<file path="src/rtl/card_table_scheduler_pkg.sv">
// Shared types and constants for the card table video-slot scheduler.
// Tile addresses are {row, col} in the low 8 bits; the bypass register sits at 14'h2000.
package card_table_scheduler_pkg;

    typedef enum logic {
        IDLE  = 1'b0,
        CLEAR = 1'b1
    } state_t;

    localparam logic [13:0] BYPASS_ADDR = 14'h2000;
    localparam int          ROW_W       = 3;
    localparam int          COL_W       = 5;
    localparam int          IDX_W       = ROW_W + COL_W;

    function automatic logic [13:0] tile_addr(input logic [ROW_W-1:0] row,
                                              input logic [COL_W-1:0] col);
        return {6'b0, row, col};
    endfunction

endpackage

</file>
<file path="src/rtl/card_deal_fifo.sv">
// Synchronous first-word-fall-through queue for pending deal requests.
// DEPTH must be a power of two (at least 2); the extra pointer bit separates full from empty.
module card_deal_fifo #(
    parameter int WIDTH = 14,
    parameter int DEPTH = 4
) (
    input  logic             clk,
    input  logic             reset,
    input  logic             push,
    input  logic [WIDTH-1:0] push_data,
    input  logic             pop,
    output logic [WIDTH-1:0] pop_data,
    output logic             full,
    output logic             empty
);

    localparam int AW = $clog2(DEPTH);

    logic [WIDTH-1:0] mem [DEPTH];
    logic [AW:0]      wr_ptr;
    logic [AW:0]      rd_ptr;
    logic             do_push;
    logic             do_pop;

    assign empty    = (wr_ptr == rd_ptr);
    assign full     = (wr_ptr[AW] != rd_ptr[AW]) && (wr_ptr[AW-1:0] == rd_ptr[AW-1:0]);
    assign do_push  = push && !full;
    assign do_pop   = pop && !empty;
    assign pop_data = mem[rd_ptr[AW-1:0]];

    always_ff @(posedge clk or posedge reset) begin
        if (reset) begin
            wr_ptr <= '0;
            rd_ptr <= '0;
        end else begin
            if (do_push) begin
                wr_ptr <= wr_ptr + 1'b1;
            end
            if (do_pop) begin
                rd_ptr <= rd_ptr + 1'b1;
            end
        end
    end

    // Storage needs no reset: the pointers alone define which entries are valid.
    always_ff @(posedge clk) begin
        if (do_push) begin
            mem[wr_ptr[AW-1:0]] <= push_data;
        end
    end

endmodule

</file>
<file path="src/rtl/card_table_scheduler.sv">
// Arbitrates the single video-core slot between CPU, bypass register writes,
// whole-table clears and queued card deals; every slot decision is registered onto v_*.
module card_table_scheduler
    import card_table_scheduler_pkg::*;
#(
    parameter int unsigned          CODE_W     = 6,
    parameter logic [CODE_W-1:0]    BLANK_CODE = '0,
    parameter int                   FIFO_DEPTH = 4
) (
    input  logic              clk,
    input  logic              reset,
    input  logic              deal_valid,
    output logic              deal_ready,
    input  logic [2:0]        deal_row,
    input  logic [4:0]        deal_col,
    input  logic [CODE_W-1:0] deal_code,
    input  logic              clear_req,
    input  logic              bypass_set,
    input  logic              bypass_val,
    input  logic              cpu_cs,
    input  logic              cpu_write,
    input  logic [13:0]       cpu_addr,
    input  logic [31:0]       cpu_wr_data,
    output logic              v_cs,
    output logic              v_write,
    output logic [13:0]       v_addr,
    output logic [31:0]       v_wr_data,
    output logic              busy,
    output logic              clear_done
);

    localparam int DEAL_W = ROW_W + COL_W + int'(CODE_W);

    state_t             state;
    state_t             state_next;
    logic [IDX_W-1:0]   idx;
    logic [IDX_W-1:0]   idx_next;
    logic               done_next;

    logic               bypass_pending;
    logic               bypass_latched;
    logic               grant_bypass;

    logic               fifo_push;
    logic               fifo_pop;
    logic               fifo_full;
    logic               fifo_empty;
    logic [DEAL_W-1:0]  fifo_wr_data;
    logic [DEAL_W-1:0]  fifo_rd_data;
    logic [ROW_W-1:0]   rd_row;
    logic [COL_W-1:0]   rd_col;
    logic [CODE_W-1:0]  rd_code;

    logic               slot_cs;
    logic               slot_write;
    logic [13:0]        slot_addr;
    logic [31:0]        slot_data;

    assign deal_ready   = !fifo_full;
    assign fifo_push    = deal_valid && !fifo_full;
    assign fifo_wr_data = {deal_row, deal_col, deal_code};
    assign rd_row       = fifo_rd_data[DEAL_W-1 -: ROW_W];
    assign rd_col       = fifo_rd_data[int'(CODE_W) +: COL_W];
    assign rd_code      = fifo_rd_data[CODE_W-1:0];

    card_deal_fifo #(
        .WIDTH (DEAL_W),
        .DEPTH (FIFO_DEPTH)
    ) u_deal_fifo (
        .clk       (clk),
        .reset     (reset),
        .push      (fifo_push),
        .push_data (fifo_wr_data),
        .pop       (fifo_pop),
        .pop_data  (fifo_rd_data),
        .full      (fifo_full),
        .empty     (fifo_empty)
    );

    // Deals only leave the queue in IDLE, so anything queued during a clear lands after it.
    always_comb begin
        slot_cs      = 1'b0;
        slot_write   = 1'b0;
        slot_addr    = '0;
        slot_data    = '0;
        grant_bypass = 1'b0;
        fifo_pop     = 1'b0;
        state_next   = state;
        idx_next     = idx;
        done_next    = 1'b0;

        if (cpu_cs) begin
            slot_cs    = 1'b1;
            slot_write = cpu_write;
            slot_addr  = cpu_addr;
            slot_data  = cpu_wr_data;
        end else if (bypass_pending) begin
            grant_bypass = 1'b1;
            slot_cs      = 1'b1;
            slot_write   = 1'b1;
            slot_addr    = BYPASS_ADDR;
            slot_data    = {31'b0, bypass_latched};
        end else if (state == CLEAR) begin
            slot_cs    = 1'b1;
            slot_write = 1'b1;
            slot_addr  = tile_addr(idx[IDX_W-1 -: ROW_W], idx[COL_W-1:0]);
            slot_data  = 32'(BLANK_CODE);
            idx_next   = idx + 1'b1;
            if (idx == {IDX_W{1'b1}}) begin
                state_next = IDLE;
                done_next  = 1'b1;
            end
        end else if (!fifo_empty) begin
            fifo_pop   = 1'b1;
            slot_cs    = 1'b1;
            slot_write = 1'b1;
            slot_addr  = tile_addr(rd_row, rd_col);
            slot_data  = 32'(rd_code);
        end

        if (clear_req) begin
            state_next = CLEAR;
            idx_next   = '0;
        end
    end

    always_ff @(posedge clk or posedge reset) begin
        if (reset) begin
            state      <= IDLE;
            idx        <= '0;
            clear_done <= 1'b0;
        end else begin
            state      <= state_next;
            idx        <= idx_next;
            clear_done <= done_next;
        end
    end

    // A new bypass_set wins over an issue in the same cycle, so the latest value is never lost.
    always_ff @(posedge clk or posedge reset) begin
        if (reset) begin
            bypass_pending <= 1'b0;
            bypass_latched <= 1'b0;
        end else if (bypass_set) begin
            bypass_pending <= 1'b1;
            bypass_latched <= bypass_val;
        end else if (grant_bypass) begin
            bypass_pending <= 1'b0;
        end
    end

    always_ff @(posedge clk or posedge reset) begin
        if (reset) begin
            v_cs      <= 1'b0;
            v_write   <= 1'b0;
            v_addr    <= '0;
            v_wr_data <= '0;
        end else begin
            v_cs      <= slot_cs;
            v_write   <= slot_write;
            v_addr    <= slot_addr;
            v_wr_data <= slot_data;
        end
    end

    assign busy = (state == CLEAR) || !fifo_empty || bypass_pending;

endmodule

</file>
<file path="config.mk">
export PLATFORM = ihp-sg13g2
export DESIGN_NAME = card_table_scheduler
export DESIGN_NICKNAME = d
export VERILOG_FILES = /design/src/rtl/card_table_scheduler_pkg.sv /design/src/rtl/card_deal_fifo.sv /design/src/rtl/card_table_scheduler.sv
export SDC_FILE = /design/constraint.sdc
export NUM_CORES = 1
export LEC_CHECK = 0
export BUFFER_PORTS_ARGS = -buffer_cell sg13g2_buf_2
export CORE_MARGIN = 24
export CORE_UTILIZATION = 60
export CTS_BUF_LIST = sg13g2_buf_4
export CTS_CLUSTER_DIAMETER = 60
export DETAILED_ROUTE_END_ITERATION = 8
export GPL_TIMING_DRIVEN = 0
export PLACE_DENSITY = 0.89
export SYNTH_ARGS = -nofsm -noshare
export SYNTH_HDL_FRONTEND = slang
export SYNTH_SLANG_ARGS = --single-unit
</file>
<file path="constraint.sdc">
create_clock -name clk -period 3.8 [get_ports clk]
set_input_delay 0.57 -clock clk [delete_from_list [all_inputs] [get_ports clk]]
set_output_delay 0.57 -clock clk [all_outputs]
set_load 0.02 [all_outputs]
</file>
<file path="ihp-sg13g2_excerpts/config.mk">
# Excerpt of ihp-sg13g2/config.mk
# A value set with ?= is a default, which the design's own settings replace.
export DONT_USE_CELLS += \
sg13g2_lgcp_1 \
sg13g2_sighold \
sg13g2_slgcp_1 \
sg13g2_dfrbp_2
export IO_PLACER_V ?= Metal2
export IO_PLACER_H ?= Metal3
export MIN_ROUTING_LAYER    ?= Metal2
export MAX_ROUTING_LAYER    ?= Metal5
</file>
<file path="ihp-sg13g2_excerpts/tech.lef">
# Excerpt of ihp-sg13g2/lef/sg13g2_tech.lef
LAYER Metal2
  TYPE ROUTING ;
  DIRECTION VERTICAL ;
  PITCH 0.48 ;
  WIDTH 0.20 ;
END Metal2
LAYER Metal3
  TYPE ROUTING ;
  DIRECTION HORIZONTAL ;
  PITCH 0.42 ;
  WIDTH 0.20 ;
END Metal3
LAYER Metal4
  TYPE ROUTING ;
  DIRECTION VERTICAL ;
  PITCH 0.48 ;
  WIDTH 0.20 ;
END Metal4
LAYER Metal5
  TYPE ROUTING ;
  DIRECTION HORIZONTAL ;
  PITCH 0.42 ;
  WIDTH 0.20 ;
END Metal5
# Excerpt of ihp-sg13g2/lef/sg13g2_stdcell.lef
SITE CoreSite
  CLASS CORE ;
  SIZE 0.48 BY 3.78 ;
END CoreSite
</file>
<file path="ihp-sg13g2_excerpts/setRC.tcl">
# Excerpt of ihp-sg13g2/setRC.tcl
# kohm/um and pF/um, for estimates until the routed wires are extracted.
set_layer_rc -layer Metal2 -resistance 2.53519E-03 -capacitance 1.69121E-04
set_layer_rc -layer Metal3 -resistance 1.54329E-03 -capacitance 1.82832E-04
set_layer_rc -layer Metal4 -resistance 6.31424E-04 -capacitance 1.66454E-04
set_layer_rc -layer Metal5 -resistance 6.84051E-04 -capacitance 8.57431E-05
set_wire_rc -signal -resistance 2.07259E-03 -capacitance 1.73072E-04
set_wire_rc -clock -resistance 2.48603E-03 -capacitance 1.44812E-04
</file>
<file path="ihp-sg13g2_excerpts/cells.lib">
/* Parts of the Liberty data used for synthesis and timing (excerpt, values as in the source). It
   holds, for a selection of cell families, the type with the most instances after synthesis of the
   first run. Some cells of the worst setup path after layout of the first run are included. Some of
   that path's arcs have their delay table, in full. Everything else is left out. */
/* ihp-sg13g2/lib/sg13g2_stdcell_typ_1p20V_25C.lib */
library (sg13g2_stdcell_typ_1p20V_25C) {
  delay_model : table_lookup;
  capacitive_load_unit (1,pf);
  leakage_power_unit : "1pW";
  time_unit : "1ns";
  voltage_unit : "1V";
  nom_temperature : 25;
  nom_voltage : 1.2;
  operating_conditions (sg13g2_stdcell_typ_1p20V_25C) {
    process : 1;
    temperature : 25;
    voltage : 1.2;
  }
  lu_table_template (TIMING_DELAY_7x7ds1) {
    variable_1 : input_net_transition;
    variable_2 : total_output_net_capacitance;
  }
  cell (sg13g2_and2_1) {
    area : 9.072;
    cell_leakage_power : 137.61;
    pin (X) {
      direction : "output";
      function : "(A*B)";
      max_capacitance : 0.3;
    }
    pin (A) {
      direction : "input";
      capacitance : 0.00254256;
    }
    pin (B) {
      direction : "input";
      capacitance : 0.00253612;
    }
  }
  cell (sg13g2_buf_16) {
    area : 45.36;
    pin (X) {
      direction : "output";
      function : "A";
      max_capacitance : 4.8;
      timing () {
        related_pin : "A";
        timing_sense : positive_unate;
        timing_type : combinational;
        cell_fall (TIMING_DELAY_7x7ds1) {
          index_1 ("0.0186, 0.0966, 0.174, 0.3294, 0.6408, 1.263, 2.5074");
          index_2 ("0.001, 0.3744, 0.624, 1.0368, 1.728, 2.88, 4.8");
          values ( \
            "0.0631229, 0.12956, 0.165312, 0.223308, 0.320019, 0.480939, 0.749005", \
            "0.100157, 0.167888, 0.203552, 0.261638, 0.358405, 0.519348, 0.78702", \
            "0.124746, 0.194519, 0.230303, 0.288416, 0.385101, 0.546034, 0.813954", \
            "0.160312, 0.234926, 0.270804, 0.328902, 0.425571, 0.586231, 0.854067", \
            "0.208986, 0.292811, 0.329244, 0.386726, 0.482565, 0.643289, 0.910704", \
            "0.26891, 0.367907, 0.406347, 0.464199, 0.560185, 0.719694, 0.985989", \
            "0.346639, 0.465055, 0.50836, 0.569306, 0.66554, 0.826143, 1.0922" \
          );
        }
      }
    }
    pin (A) {
      direction : "input";
      capacitance : 0.0170499;
    }
  }
  cell (sg13g2_dfrbpq_1) {
    area : 48.9888;
    cell_leakage_power : 510.516;
    pin (Q) {
      direction : "output";
      function : "IQ";
      max_capacitance : 0.3;
    }
    pin (CLK) {
      direction : "input";
      capacitance : 0.00276968;
    }
    pin (D) {
      direction : "input";
      capacitance : 0.00141962;
    }
    pin (RESET_B) {
      direction : "input";
      capacitance : 0.00508666;
    }
    ff (IQ,IQN) {
      clear : "RESET_B'";
      clocked_on : "CLK";
      next_state : "D";
    }
  }
  cell (sg13g2_inv_1) {
    area : 5.4432;
    cell_leakage_power : 63.0032;
    pin (Y) {
      direction : "output";
      function : "!(A)";
      max_capacitance : 0.3;
    }
    pin (A) {
      direction : "input";
      capacitance : 0.00286745;
    }
  }
  cell (sg13g2_mux2_1) {
    area : 18.144;
    cell_leakage_power : 246.339;
    pin (X) {
      direction : "output";
      function : "(!S*A0)+(S*A1)";
      max_capacitance : 0.3;
    }
    pin (A0) {
      direction : "input";
      capacitance : 0.00278055;
    }
    pin (A1) {
      direction : "input";
      capacitance : 0.00288461;
    }
    pin (S) {
      direction : "input";
      capacitance : 0.00505031;
    }
  }
  cell (sg13g2_nand3b_1) {
    area : 12.7008;
    pin (Y) {
      direction : "output";
      function : "!(!A_N*B*C)";
      max_capacitance : 0.3;
      timing () {
        related_pin : "C";
        timing_sense : negative_unate;
        timing_type : combinational;
        cell_fall (TIMING_DELAY_7x7ds1) {
          index_1 ("0.0186, 0.0966, 0.174, 0.3294, 0.6408, 1.263, 2.5074");
          index_2 ("0.001, 0.0234, 0.039, 0.0648, 0.108, 0.18, 0.3");
          values ( \
            "0.0602347, 0.196311, 0.289526, 0.443685, 0.701302, 1.13078, 1.84671", \
            "0.0852217, 0.226951, 0.320666, 0.475036, 0.733121, 1.16292, 1.87931", \
            "0.10193, 0.253028, 0.347963, 0.502714, 0.761096, 1.19073, 1.90678", \
            "0.125252, 0.297875, 0.3982, 0.556315, 0.81563, 1.24579, 1.96327", \
            "0.156048, 0.372453, 0.48493, 0.655241, 0.923731, 1.35708, 2.07363", \
            "0.194118, 0.488339, 0.623842, 0.820704, 1.115, 1.57035, 2.29791", \
            "0.252543, 0.653643, 0.835225, 1.07949, 1.42691, 1.93549, 2.71271" \
          );
        }
      }
    }
    pin (A_N) {
      direction : "input";
      capacitance : 0.00222256;
    }
    pin (B) {
      direction : "input";
      capacitance : 0.00297309;
    }
    pin (C) {
      direction : "input";
      capacitance : 0.00298984;
    }
  }
}
</file>
== The excerpt's cells in the synthesized netlist of the first run ==
Cells by type
  dfrbpq_1: count 122, total area 5976.6 um^2
  mux2_1: count 57, total area 1034.2 um^2
  and2_1: count 37, total area 335.7 um^2
  inv_1: count 17, total area 92.5 um^2
  buf_16: count 5, total area 226.8 um^2
  nand3b_1: count 1, total area 12.7 um^2
  other types (24): count 118, total area 1692.5 um^2
  all cells: count 357, total area 9371.0 um^2

== Cell delays on the worst setup path of the routed design of the first run ==
With extracted wires. A load is pins plus wire; the timer also models wire resistance, so a delay can differ from the table's value at that load.
Start of the path
  path kind: register -> output
  clock arrival at the launching flip-flop: 0.3624 ns
Arcs
  dfrbpq_1: pins CLK to Q, transitions rise to fall, input wire delay 0.0000 ns, input slew 0.0362 ns, load 0.0172 pF, cell delay 0.2025 ns, output arrival 0.5649 ns
  buf_16: pins A to X, transitions fall to fall, input wire delay 0.0001 ns, input slew 0.0608 ns, load 0.0775 pF, cell delay 0.0967 ns, output arrival 0.6616 ns
  xor2_1: pins A to X, transitions fall to fall, input wire delay 0.0004 ns, input slew 0.0306 ns, load 0.0108 pF, cell delay 0.1191 ns, output arrival 0.7811 ns
  nor3_1: pins B to Y, transitions fall to rise, input wire delay 0.0002 ns, input slew 0.0979 ns, load 0.0347 pF, cell delay 0.3983 ns, output arrival 1.1795 ns
  nand3b_1: pins C to Y, transitions rise to fall, input wire delay 0.0007 ns, input slew 0.4538 ns, load 0.0039 pF, cell delay 0.1618 ns, output arrival 1.3420 ns
  buf_2: pins A to X, transitions fall to fall, input wire delay 0.0000 ns, input slew 0.0979 ns, load 0.0269 pF, cell delay 0.1328 ns, output arrival 1.4748 ns
End of the path
  arrival: 1.4755 ns
  data required time: 3.2300 ns
  slack: 1.7545 ns

==> results.ini, run 1 <==
[pwr]
switching_share_pct=19.2
power_leakage_nw=315
intPower_w=0.00311
peakVddDrop_mv=2.44
power_density_nw_per_um2=327
p_comb_share_pct=18.2
power.switching_w=0.000741
seqPwrFrac_pct=60.3
p_clk_share_pct=21.5

[grt]
antenna_found_initial=0
grt_max_degree=17
grt_first_pass_wirelength_mm=30.1
grt_usage_pct=8.98
overflow=0
grt_pass1_vias=3754

[finish]
multiInputGateArea_sq_um=2840
utilization_pct=77.9
fillerInstances=508
fin_cells=610
syn_to_final_growth_pct=25.5
nets=674
drive_gt1_share_pct=29.5
seqCellArea_sq_um=5980
diodes=0

[floorplanning]
core-area_sq_um=15100
die_w_um=173
die_height_um=173
num_rows=32
die_area_sq_um=29900
pin_count=119
initial_utilization_pct=62.1
tap_cells=0

[logic_synthesis]
synth_largest_area_cell=dfrbpq_1
avgSynthCellArea_sq_um=26.3
synthTopCellsByArea=dfrbpq_1 64%, mux2_1 11%, mux4_1 5.7%
ys_seq_area_share_pct=63.8
synth_warnings=1
synth_top_cell_area_share_pct=63.8
synthCells=357
syn_area_sq_um=9370
ys_types=30
ys_dominant_reg_cell=dfrbpq_1
yosys_register_bits=122

[drt]
dr.first_iter.drc_count=209
wire_per_inst_um=32.7
ant_nets=0
dr_total_vias=3649
route.detailed.drc=0
post_drt_via_cell_ratio=5.98
drtPass1Iterations=4
wirelength_mm=19.9

[sta]
final-setup-viol-count=0
maxSlewViolCount=0
hold_viol=0
layout_min_cycle_time_ns=2.05
rsz0062_at_grt=no
setup-tns-final_ns=0
fin_worst_skew_ns=0.0198
relSlewSlack_pct=81.8
worstMarginPinSlew_ns=0.457
fmax_mhz=489
drv_fanout=1
period_share_pct=53.8

[hold_path]
whs_path_depth=1
holdCritPathClass=flop to flop

[cts]
cts_hold_buf=0
clk_transition_reported_paths_ns=0.04
postCtsResizedCells=0
h-tree-depth=5
cts_num_sinks=122
cts_tree=done
postCtsSetupRepairBufs=0
clk_path_buf_depth=3
root_buffer=buf_4
numCtsBuffers=49
clk_latency_ns=0.38

[setup_path]
worst_r2r_path_depth=9
cp_slowest_cell=nor3_1
end_kind=output pin
crit_required_ns=3.23
critical_path.max_fanout=8
crit_path_start_kind=flop
path_class=flop to output pin
crit_chain=buf_16 -> xor2_1 -> nor3_1 -> nand3b_1 -> buf_2
cpPeakStageDelay_ns=0.40
worstPathArrival_ns=1.48

[outcome]
run_status=finished, violations left
violations=fanout limit

[placement]
dp.cells=555
dp_hpwl_mm=14.9
place_congestion=0.605
port-buffer-count=116

[run]
maxCapViolCount=0

-- final timing paths --
path / from / endpoint / slack (ns)
worst min register to register: u_deal_fifo.wr_ptr[2] / u_deal_fifo.wr_ptr[2] / 0.31
worst max-delay path: u_deal_fifo.rd_ptr[0] / busy / 1.75
worst min-delay path: u_deal_fifo.wr_ptr[2] / u_deal_fifo.wr_ptr[2] / 0.31
worst max register to register: u_deal_fifo.rd_ptr[0] / u_deal_fifo.mem[3][12] / 2.17
max in group asynchronous: reset / v_wr_data[7] / 2.33
min in group asynchronous: reset / v_addr[2] / 0.73
-- metrics by stage --
step / power, W / setup slack, ns / instance area [sq um] / hold slack, ns
after floorplan: 0.00283 / 1.87 / 9770 / 0.282
after global placement: 0.00298 / 1.50 / 10800 / 0.295
after detailed placement: 0.00303 / 1.97 / 11000 / 0.299
after CTS: 0.00385 / 1.73 / 11800 / 0.308
after global routing: 0.00399 / 1.60 / 11800 / 0.294
final: 0.00385 / 1.75 / 11800 / 0.305
-- logic make-up after synthesis --
group / after synthesis / share of synthesized area [%]
compound gates: 28 / 3.17
other cells: 1 / 0.0774
xor+xnor: 17 / 2.63
flops: 122 / 63.8
buf+inv: 39 / 5.89
simple gates: 79 / 7.73
mux: 71 / 16.7
-- sequential cells by signal, summed over array words and instances, names as in the netlist --
register,cells
v_cs,1
u_deal_fifo.wr_ptr,3
v_addr,14
state,1
bypass_latched,1
clear_done,1
v_wr_data,32
idx,8
u_deal_fifo.mem,56
bypass_pending,1
u_deal_fifo.rd_ptr,3
v_write,1
-- cells in the mapped netlist (2+ instances only) --
master,number
a21o_1,7
a22oi_1,10
and2_1,37
and4_1,3
buf_1,8
buf_16,5
buf_2,2
buf_8,6
dfrbpq_1,122
inv_1,17
mux2_1,57
mux4_1,14
nand2_1,5
nand2b_1,2
nand3_1,4
nand4_1,3
nor2_1,10
nor2b_1,2
nor3_1,7
nor4_1,2
o21ai_1,10
xnor2_1,11
xor2_1,6
-- worst max-delay path, delay by kind of cell, from the launching register on --
family	cells	cell delay, ns
DFF	1	0.20
and+or+nand+nor	2	0.56
xor gates and xnor gates	1	0.12
buffers and inverters	2	0.23
-- power groups by stage --
stage          logic [W]  registers, W  clock network (W)
2_1_floorplan   0.000527       0.00231                  0
3_3_place_gp    0.000655       0.00232                  0
3_5_place_dp    0.000693       0.00234                  0
4_1_cts         0.000703       0.00232           0.000825
5_1_grt         0.000755       0.00235           0.000893
6_report        0.000699       0.00232           0.000828
-- layout make-up --
type	count	share of cell area [%]
flip-flops and latches	122	50.8
multi-input cells	195	24.1
repair buffers	143	10.6
clock buffers	49	6.05
plain buffers	22	3.90
tie cells	56	3.46
inverters	17	0.787
clock inverters	6	0.278
-- layer usage --
layer	up-vias	wire length (um)	track usage [%]
Metal5	-	0	0
Metal4	0	725	0.0874
Metal3	123	9100	14.3
Metal2	1732	10100	22.4
Metal1	1794	-	-
-- layout by cell type (no fill, tap or decap), types with 10 or more instances in the layout --
cell	synthesis	layout
o21ai_1	10	10
tiehi	1	56
buf_4	1	50
nor2_1	10	10
mux2_1	57	57
mux4_1	14	14
and2_1	37	37
inv_1	17	23
a22oi_1	10	10
dfrbpq_1	122	122
buf_1	8	35
xnor2_1	11	11
buf_2	2	118
Note: power is estimated with default switching activity, not from simulation.
==> inputs of run 2 (changes only) <==
CORE_UTILIZATION = 55   (was 60)
PLACE_DENSITY = 0.83   (was 0.89)
clock period = 2 ns   (was 3.8 ns; I/O delays follow)
==> results.ini, run 2 (synthesized netlist as in run 1, its figures left out) <==
[placement]
place_congestion=0.581  ; was 0.605
dp.cells=553  ; was 555
port-buffer-count=116  ; unchanged
place_area_sq_um=11000  ; about the same
dp_slack_ns=0.381  ; was 1.97 ns
dp_hpwl_mm=14.2  ; was 14.9 mm

[sta]
final-setup-viol-count=0  ; unchanged
drv_fanout=1  ; unchanged
hold_viol=0  ; unchanged
period_share_pct=87.7
layout_min_cycle_time_ns=1.75
maxSlewViolCount=0  ; unchanged
relSlewSlack_pct=83.1  ; was 81.8%
setup-tns-final_ns=0  ; unchanged
fin_worst_skew_ns=0.0102  ; was 0.0198 ns
worstMarginPinSlew_ns=0.425  ; was 0.457 ns
rsz0062_at_grt=no  ; unchanged
finalWorstSetupSlack_ns=0.246  ; was 1.75 ns
fmax_mhz=570

[finish]
stdcell_area_sq_um=11700  ; was 11800 sq um
syn_to_final_growth_pct=25.4  ; was 25.5%
final_cell_mix=122 x dfrbpq_1, 118 x buf_2, 57 x mux2_1, 56 x tiehi, 50 x buf_4  ; unchanged
fin_cells=608  ; was 610
nets=672  ; was 674
largest_reg_flops=56  ; unchanged
drive_gt1_share_pct=29.6  ; was 29.5%
diodes=0  ; unchanged
final_common_cell=dfrbpq_1  ; unchanged

[grt]
grt_first_pass_wirelength_mm=27.3  ; was 30.1 mm
grt_usage_pct=7.91  ; was 8.98%
overflow=0  ; unchanged
antenna_found_initial=0  ; unchanged
grt_max_degree=17  ; unchanged
grt_pass1_vias=3641  ; was 3754

[cts]
numCtsBuffers=49  ; unchanged
clk_latency_ns=0.37  ; was 0.38 ns
root_buffer=buf_4  ; unchanged
postCtsSetupRepairBufs=0  ; unchanged
h-tree-depth=5  ; unchanged
cts_num_sinks=122  ; unchanged
clk_path_buf_depth=3  ; unchanged
cts_hold_buf=0  ; unchanged
clk_transition_reported_paths_ns=0.03  ; was 0.04 ns
postCtsResizedCells=0  ; unchanged
cts_tree=done  ; unchanged

[drt]
ant_nets=0  ; unchanged
wirelength_mm=18.7  ; was 19.9 mm
route.detailed.drc=0  ; unchanged
wl_metal2_mm=9.54  ; was 10.1 mm
post_drt_via_cell_ratio=5.57  ; was 5.98
routed-wl-metal3_mm=8.55  ; was 9.10 mm
wire_per_inst_um=30.7  ; was 32.7 um
dr_total_vias=3386  ; was 3649
dr.first_iter.drc_count=101  ; was 209
wl_metal4_um=520  ; was 725 um
drtPass1Iterations=4  ; unchanged

[setup_path]
worst_r2r_path_depth=9  ; unchanged
end_kind=output pin  ; unchanged
path_class=flop to output pin  ; unchanged
cp_slowest_cell=nor3_1  ; unchanged
r2r-start=u_deal_fifo.rd_ptr[0]  ; unchanged
worstPathArrival_ns=1.45  ; was 1.48 ns
crit_start=u_deal_fifo.rd_ptr[0]  ; unchanged
crit_path_start_kind=flop  ; unchanged
crit_required_ns=1.70  ; was 3.23 ns
crit_chain=buf_16 -> xor2_1 -> nor3_1 -> nand3b_1 -> buf_2  ; unchanged
cpPeakStageDelay_ns=0.37  ; was 0.40 ns
critical_path.max_fanout=8  ; unchanged

[run]
maxCapViolCount=0  ; unchanged

[floorplanning]
initial_utilization_pct=57.8  ; was 62.1%
tap_cells=0  ; unchanged
num_rows=33  ; was 32
die_area_sq_um=31900  ; was 29900 sq um
pin_count=119  ; unchanged
die_height_um=179  ; was 173 um
die_w_um=179  ; was 173 um
core-area_sq_um=16200  ; was 15100 sq um

[hold_path]
hp-start=clear_req  ; was u_deal_fifo.wr_ptr[2]
holdCritPathClass=input port to flop  ; was flop to flop
whs_path_depth=2  ; was 1

[pwr]
switching_share_pct=18.6  ; was 19.2%
peakVddDrop_mv=3.73  ; was 2.44 mV
power_leakage_nw=377  ; was 315 nW
p_total_w=0.00726  ; was 0.00385 W
p_clk_share_pct=21.5  ; about the same
seqPwrFrac_pct=60.6  ; was 60.3%
power_density_nw_per_um2=618  ; was 327 nW/um^2
intPower_w=0.00591  ; was 0.00311 W
power.switching_w=0.00135  ; was 0.000741 W
p_comb_share_pct=17.9  ; was 18.2%

[outcome]
run_status=finished, violations left  ; unchanged
violations=fanout limit  ; unchanged

[run 2: cell count changes in the layout (fill, tap and decap cells not counted)]
| cell | previous run | this run |
|---|---|---|
| buf_1 | 35 | 33 |
[run 2: path summary, 6_finish.rpt]
| kind | end | slack, ns |
|---|---|---|
| worst min register to register | u_deal_fifo.wr_ptr[2] | 0.31 |
| min in group asynchronous | v_addr[7] | 0.33 |
| worst max-delay path | busy | 0.25 |
| worst max register to register | u_deal_fifo.mem[0][5] | 0.39 |
| worst min-delay path | idx[4] | 0.07 |
| max in group asynchronous | bypass_latched | 1.17 |
[run 2: through the flow]
step	hold slack, ns	utilization [%]
2_1_floorplan	0.282	-
3_3_place_gp	0.293	66.7
3_5_place_dp	0.298	67.8
4_1_cts	0.0472	72.4
5_1_grt	0.0362	72.4
6_report	0.0688	72.4
[run 2: worst max-delay path, delay by kind of cell, from the launching register on]
kind,cells,cell delay (ns)
xor+xnor,1,0.11
flops,1,0.21
simple gates,2,0.53
buf+inv,2,0.24
[run 2: final cells by class]
class                   count  area [sq um]
plain buffers              22           459
clock buffers              49           711
clock inverters             6          32.7
fillers                   642          4480
inverters                  17          92.5
multi-input cells         195          2840
flip-flops and latches    122          5980
tie cells                  56           406
repair buffers            141          1230
[run 2: power groups by stage]
stage	combinational (W)	clock, W	sequential, W
finish	0.00130	0.00156	0.00440
global route	0.00140	0.00169	0.00446
CTS	0.00131	0.00157	0.00441
detailed placement	0.00130	0	0.00444
global placement	0.00124	0	0.00442
floorplan	0.00100	0	0.00438
[run 2: per-layer routing]
metal	vias to the layer above	GRT usage (%)	part of all wire (%)
Metal1	1791	-	-
Metal5	-	0	0.20
Metal2	1525	19.8	51
Metal4	2	0.228	2.8
Metal3	68	12.4	46
==> inputs of run 3 (changes only) <==
BUFFER_PORTS_ARGS = -buffer_cell sg13g2_buf_4   (was -buffer_cell sg13g2_buf_2)
HOLD_SLACK_MARGIN = 0.08   (was unset)
==> results.ini, run 3 (synthesized netlist as in run 1, its figures left out) <==
[setup_path]
path_class=flop to output pin  ; unchanged
crit_path_start_kind=flop  ; unchanged
end_kind=output pin  ; unchanged
cp_slowest_cell=nor3_1  ; unchanged
critical_path.max_fanout=8  ; unchanged
crit_chain=buf_16 -> xor2_1 -> nor3_1 -> nand3b_1 -> buf_4  ; was buf_16 -> xor2_1 -> nor3_1 -> nand3b_1 -> buf_2
worstPathArrival_ns=1.43  ; was 1.45 ns
crit_required_ns=1.70  ; about the same
cpPeakStageDelay_ns=0.37  ; about the same

[drt]
wl_metal2_mm=11.8  ; was 9.54 mm
wirelength_mm=22.7  ; was 18.7 mm
ant_nets=0  ; unchanged
wl_metal4_um=849  ; was 520 um
route.detailed.drc=0  ; unchanged
post_drt_via_cell_ratio=6.09  ; was 5.57
drtPass1Iterations=4  ; unchanged
wire_per_inst_um=35.4  ; was 30.7 um
dr.max_layer_used=Metal5  ; unchanged
dr.first_iter.drc_count=207  ; was 101
routed-wl-metal3_mm=10.0  ; was 8.55 mm
dr_total_vias=3911  ; was 3386

[hold_path]
holdCritPathClass=input port to flop  ; unchanged

[grt]
grt_pass1_vias=3956  ; was 3641
antenna_found_initial=0  ; unchanged
overflow=0  ; unchanged
grt_usage_pct=9.15  ; was 7.91%
grt_first_pass_wirelength_mm=31.4  ; was 27.3 mm
grt_max_degree=17  ; unchanged

[cts]
root_buffer=buf_4  ; unchanged
clk_path_buf_depth=3  ; unchanged
postCtsResizedCells=0  ; unchanged
cts_num_sinks=122  ; unchanged
clk_latency_ns=0.39  ; was 0.37 ns
numCtsBuffers=49  ; unchanged
clk_transition_reported_paths_ns=0.04  ; was 0.03 ns
cts_tree=done  ; unchanged
h-tree-depth=5  ; unchanged

[placement]
dp_hpwl_mm=14.6  ; was 14.2 mm
place_congestion=0.577  ; was 0.581
port-buffer-count=116  ; unchanged

[sta]
final-setup-viol-count=0  ; unchanged
hold_viol=0  ; unchanged
rsz0062_at_grt=no  ; unchanged
fin_worst_skew_ns=0.0185  ; was 0.0102 ns
maxSlewViolCount=0  ; unchanged
relSlewSlack_pct=83.2  ; was 83.1%
worstMarginPinSlew_ns=0.422  ; was 0.425 ns
period_share_pct=86.7  ; was 87.7%
layout_min_cycle_time_ns=1.73  ; was 1.75 ns
drv_fanout=1  ; unchanged
fmax_mhz=576  ; was 570 MHz

[finish]
drive_gt1_share_pct=28.0  ; was 29.6%
nets=706  ; was 672
final_cell_mix=166 x buf_4, 122 x dfrbpq_1, 57 x mux2_1, 56 x tiehi, 37 x and2_1  ; was 122 x dfrbpq_1, 118 x buf_2, 57 x mux2_1, 56 x tiehi, 50 x buf_4
largest_reg_flops=56  ; unchanged
syn_to_final_growth_pct=38.0  ; was 25.4%
diodes=0  ; unchanged
fillerInstances=511  ; was 642
final_common_cell=buf_4  ; was dfrbpq_1
utilization_pct=79.7  ; was 72.4%

[floorplanning]
num_rows=33  ; unchanged
core-area_sq_um=16200  ; unchanged
die_w_um=179  ; unchanged
tap_cells=0  ; unchanged
initial_utilization_pct=57.8  ; unchanged
die_area_sq_um=31900  ; unchanged
pin_count=119  ; unchanged
die_height_um=179  ; unchanged

[outcome]
run_status=finished, violations left  ; unchanged
violations=fanout limit  ; unchanged

[pwr]
p_total_w=0.00747  ; was 0.00726 W
peakVddDrop_mv=4.59  ; was 3.73 mV
power_leakage_nw=340  ; was 377 nW
power_density_nw_per_um2=578  ; was 618 nW/um^2

[run]
maxCapViolCount=0  ; unchanged

[run 3: changes by cell type in the layout (fill, tap and decap cells not counted)]
cell	previous run	this run
buf_4	50	166
buf_2	118	2
dlygate4sd3_1	0	34
[run 3: worst paths after layout]
path	from	to	slack (ns)	cells after the start
worst max-delay path	u_deal_fifo.rd_ptr[0]	busy	0.27	5
max in group asynchronous	reset	idx[0]	1.08	5
worst min register to register	u_deal_fifo.wr_ptr[2]	u_deal_fifo.wr_ptr[2]	0.31	1
worst min-delay path	deal_code[2]	u_deal_fifo.mem[3][2]	0.12	2
worst max register to register	u_deal_fifo.rd_ptr[0]	u_deal_fifo.mem[0][2]	0.38	9
min in group asynchronous	reset	v_wr_data[4]	0.32	3
[run 3: power breakdown]
| group | switching, W | total, W | internal (W) |
|---|---|---|---|
| Sequential | 0.000241 | 0.00441 | 0.00417 |
| Combinational | 0.000501 | 0.00143 | 0.000925 |
| Clock | 0.000734 | 0.00164 | 0.000902 |
[run 3: layout make-up]
cell class	instances	area, sq um	area share, %
multi-input cells	195	2840	21.9
clock buffers	49	711	5.50
tie cells	56	406	3.14
repair buffers	175	2420	18.7
inverters	17	92.5	0.715
flip-flops and latches	122	5980	46.2
clock inverters	6	32.7	0.252
plain buffers	22	459	3.55
[run 3: per-stage QoR]
| step | hold WS, ns | setup WS [ns] | instance area, sq um | cells | TNS (ns) |
|---|---|---|---|---|---|
| 2_1_floorplan | 0.282 | 0.338 | 9770 | 412 | 0 |
| 3_3_place_gp | 0.293 | -0.0513 | 11500 | 528 | -2.53 |
| 3_5_place_dp | 0.300 | 0.383 | 11600 | 553 | 0 |
| 4_1_cts | 0.0808 | 0.260 | 12700 | 630 | 0 |
| 5_1_grt | 0.0909 | 0.131 | 12900 | 642 | 0 |
| 6_report | 0.124 | 0.265 | 12900 | 642 | 0 |
[run 3: routing by layer]
| layer | GRT usage [%] | up-vias |
|---|---|---|
| Metal5 | 0 | - |
| Metal4 | 0.157 | 2 |
| Metal3 | 13.8 | 148 |
| Metal2 | 23.8 | 1901 |
| Metal1 | - | 1860 |
[run 3: what timing repair did]
action                                 4_1_cts  5_1_grt
setup endpoints to repair                    0        0
endpoints found under the hold margin       22       12
setup buffers                                0        0
hold buffers                                22       12
[run 3: critical path: cells and delay by family (launching register included)]
kind,cells,cell delay [ns]
AND/OR/NAND/NOR,2,0.53
buffers and inverters,2,0.22
flip-flops,1,0.20
XOR/XNOR,1,0.11
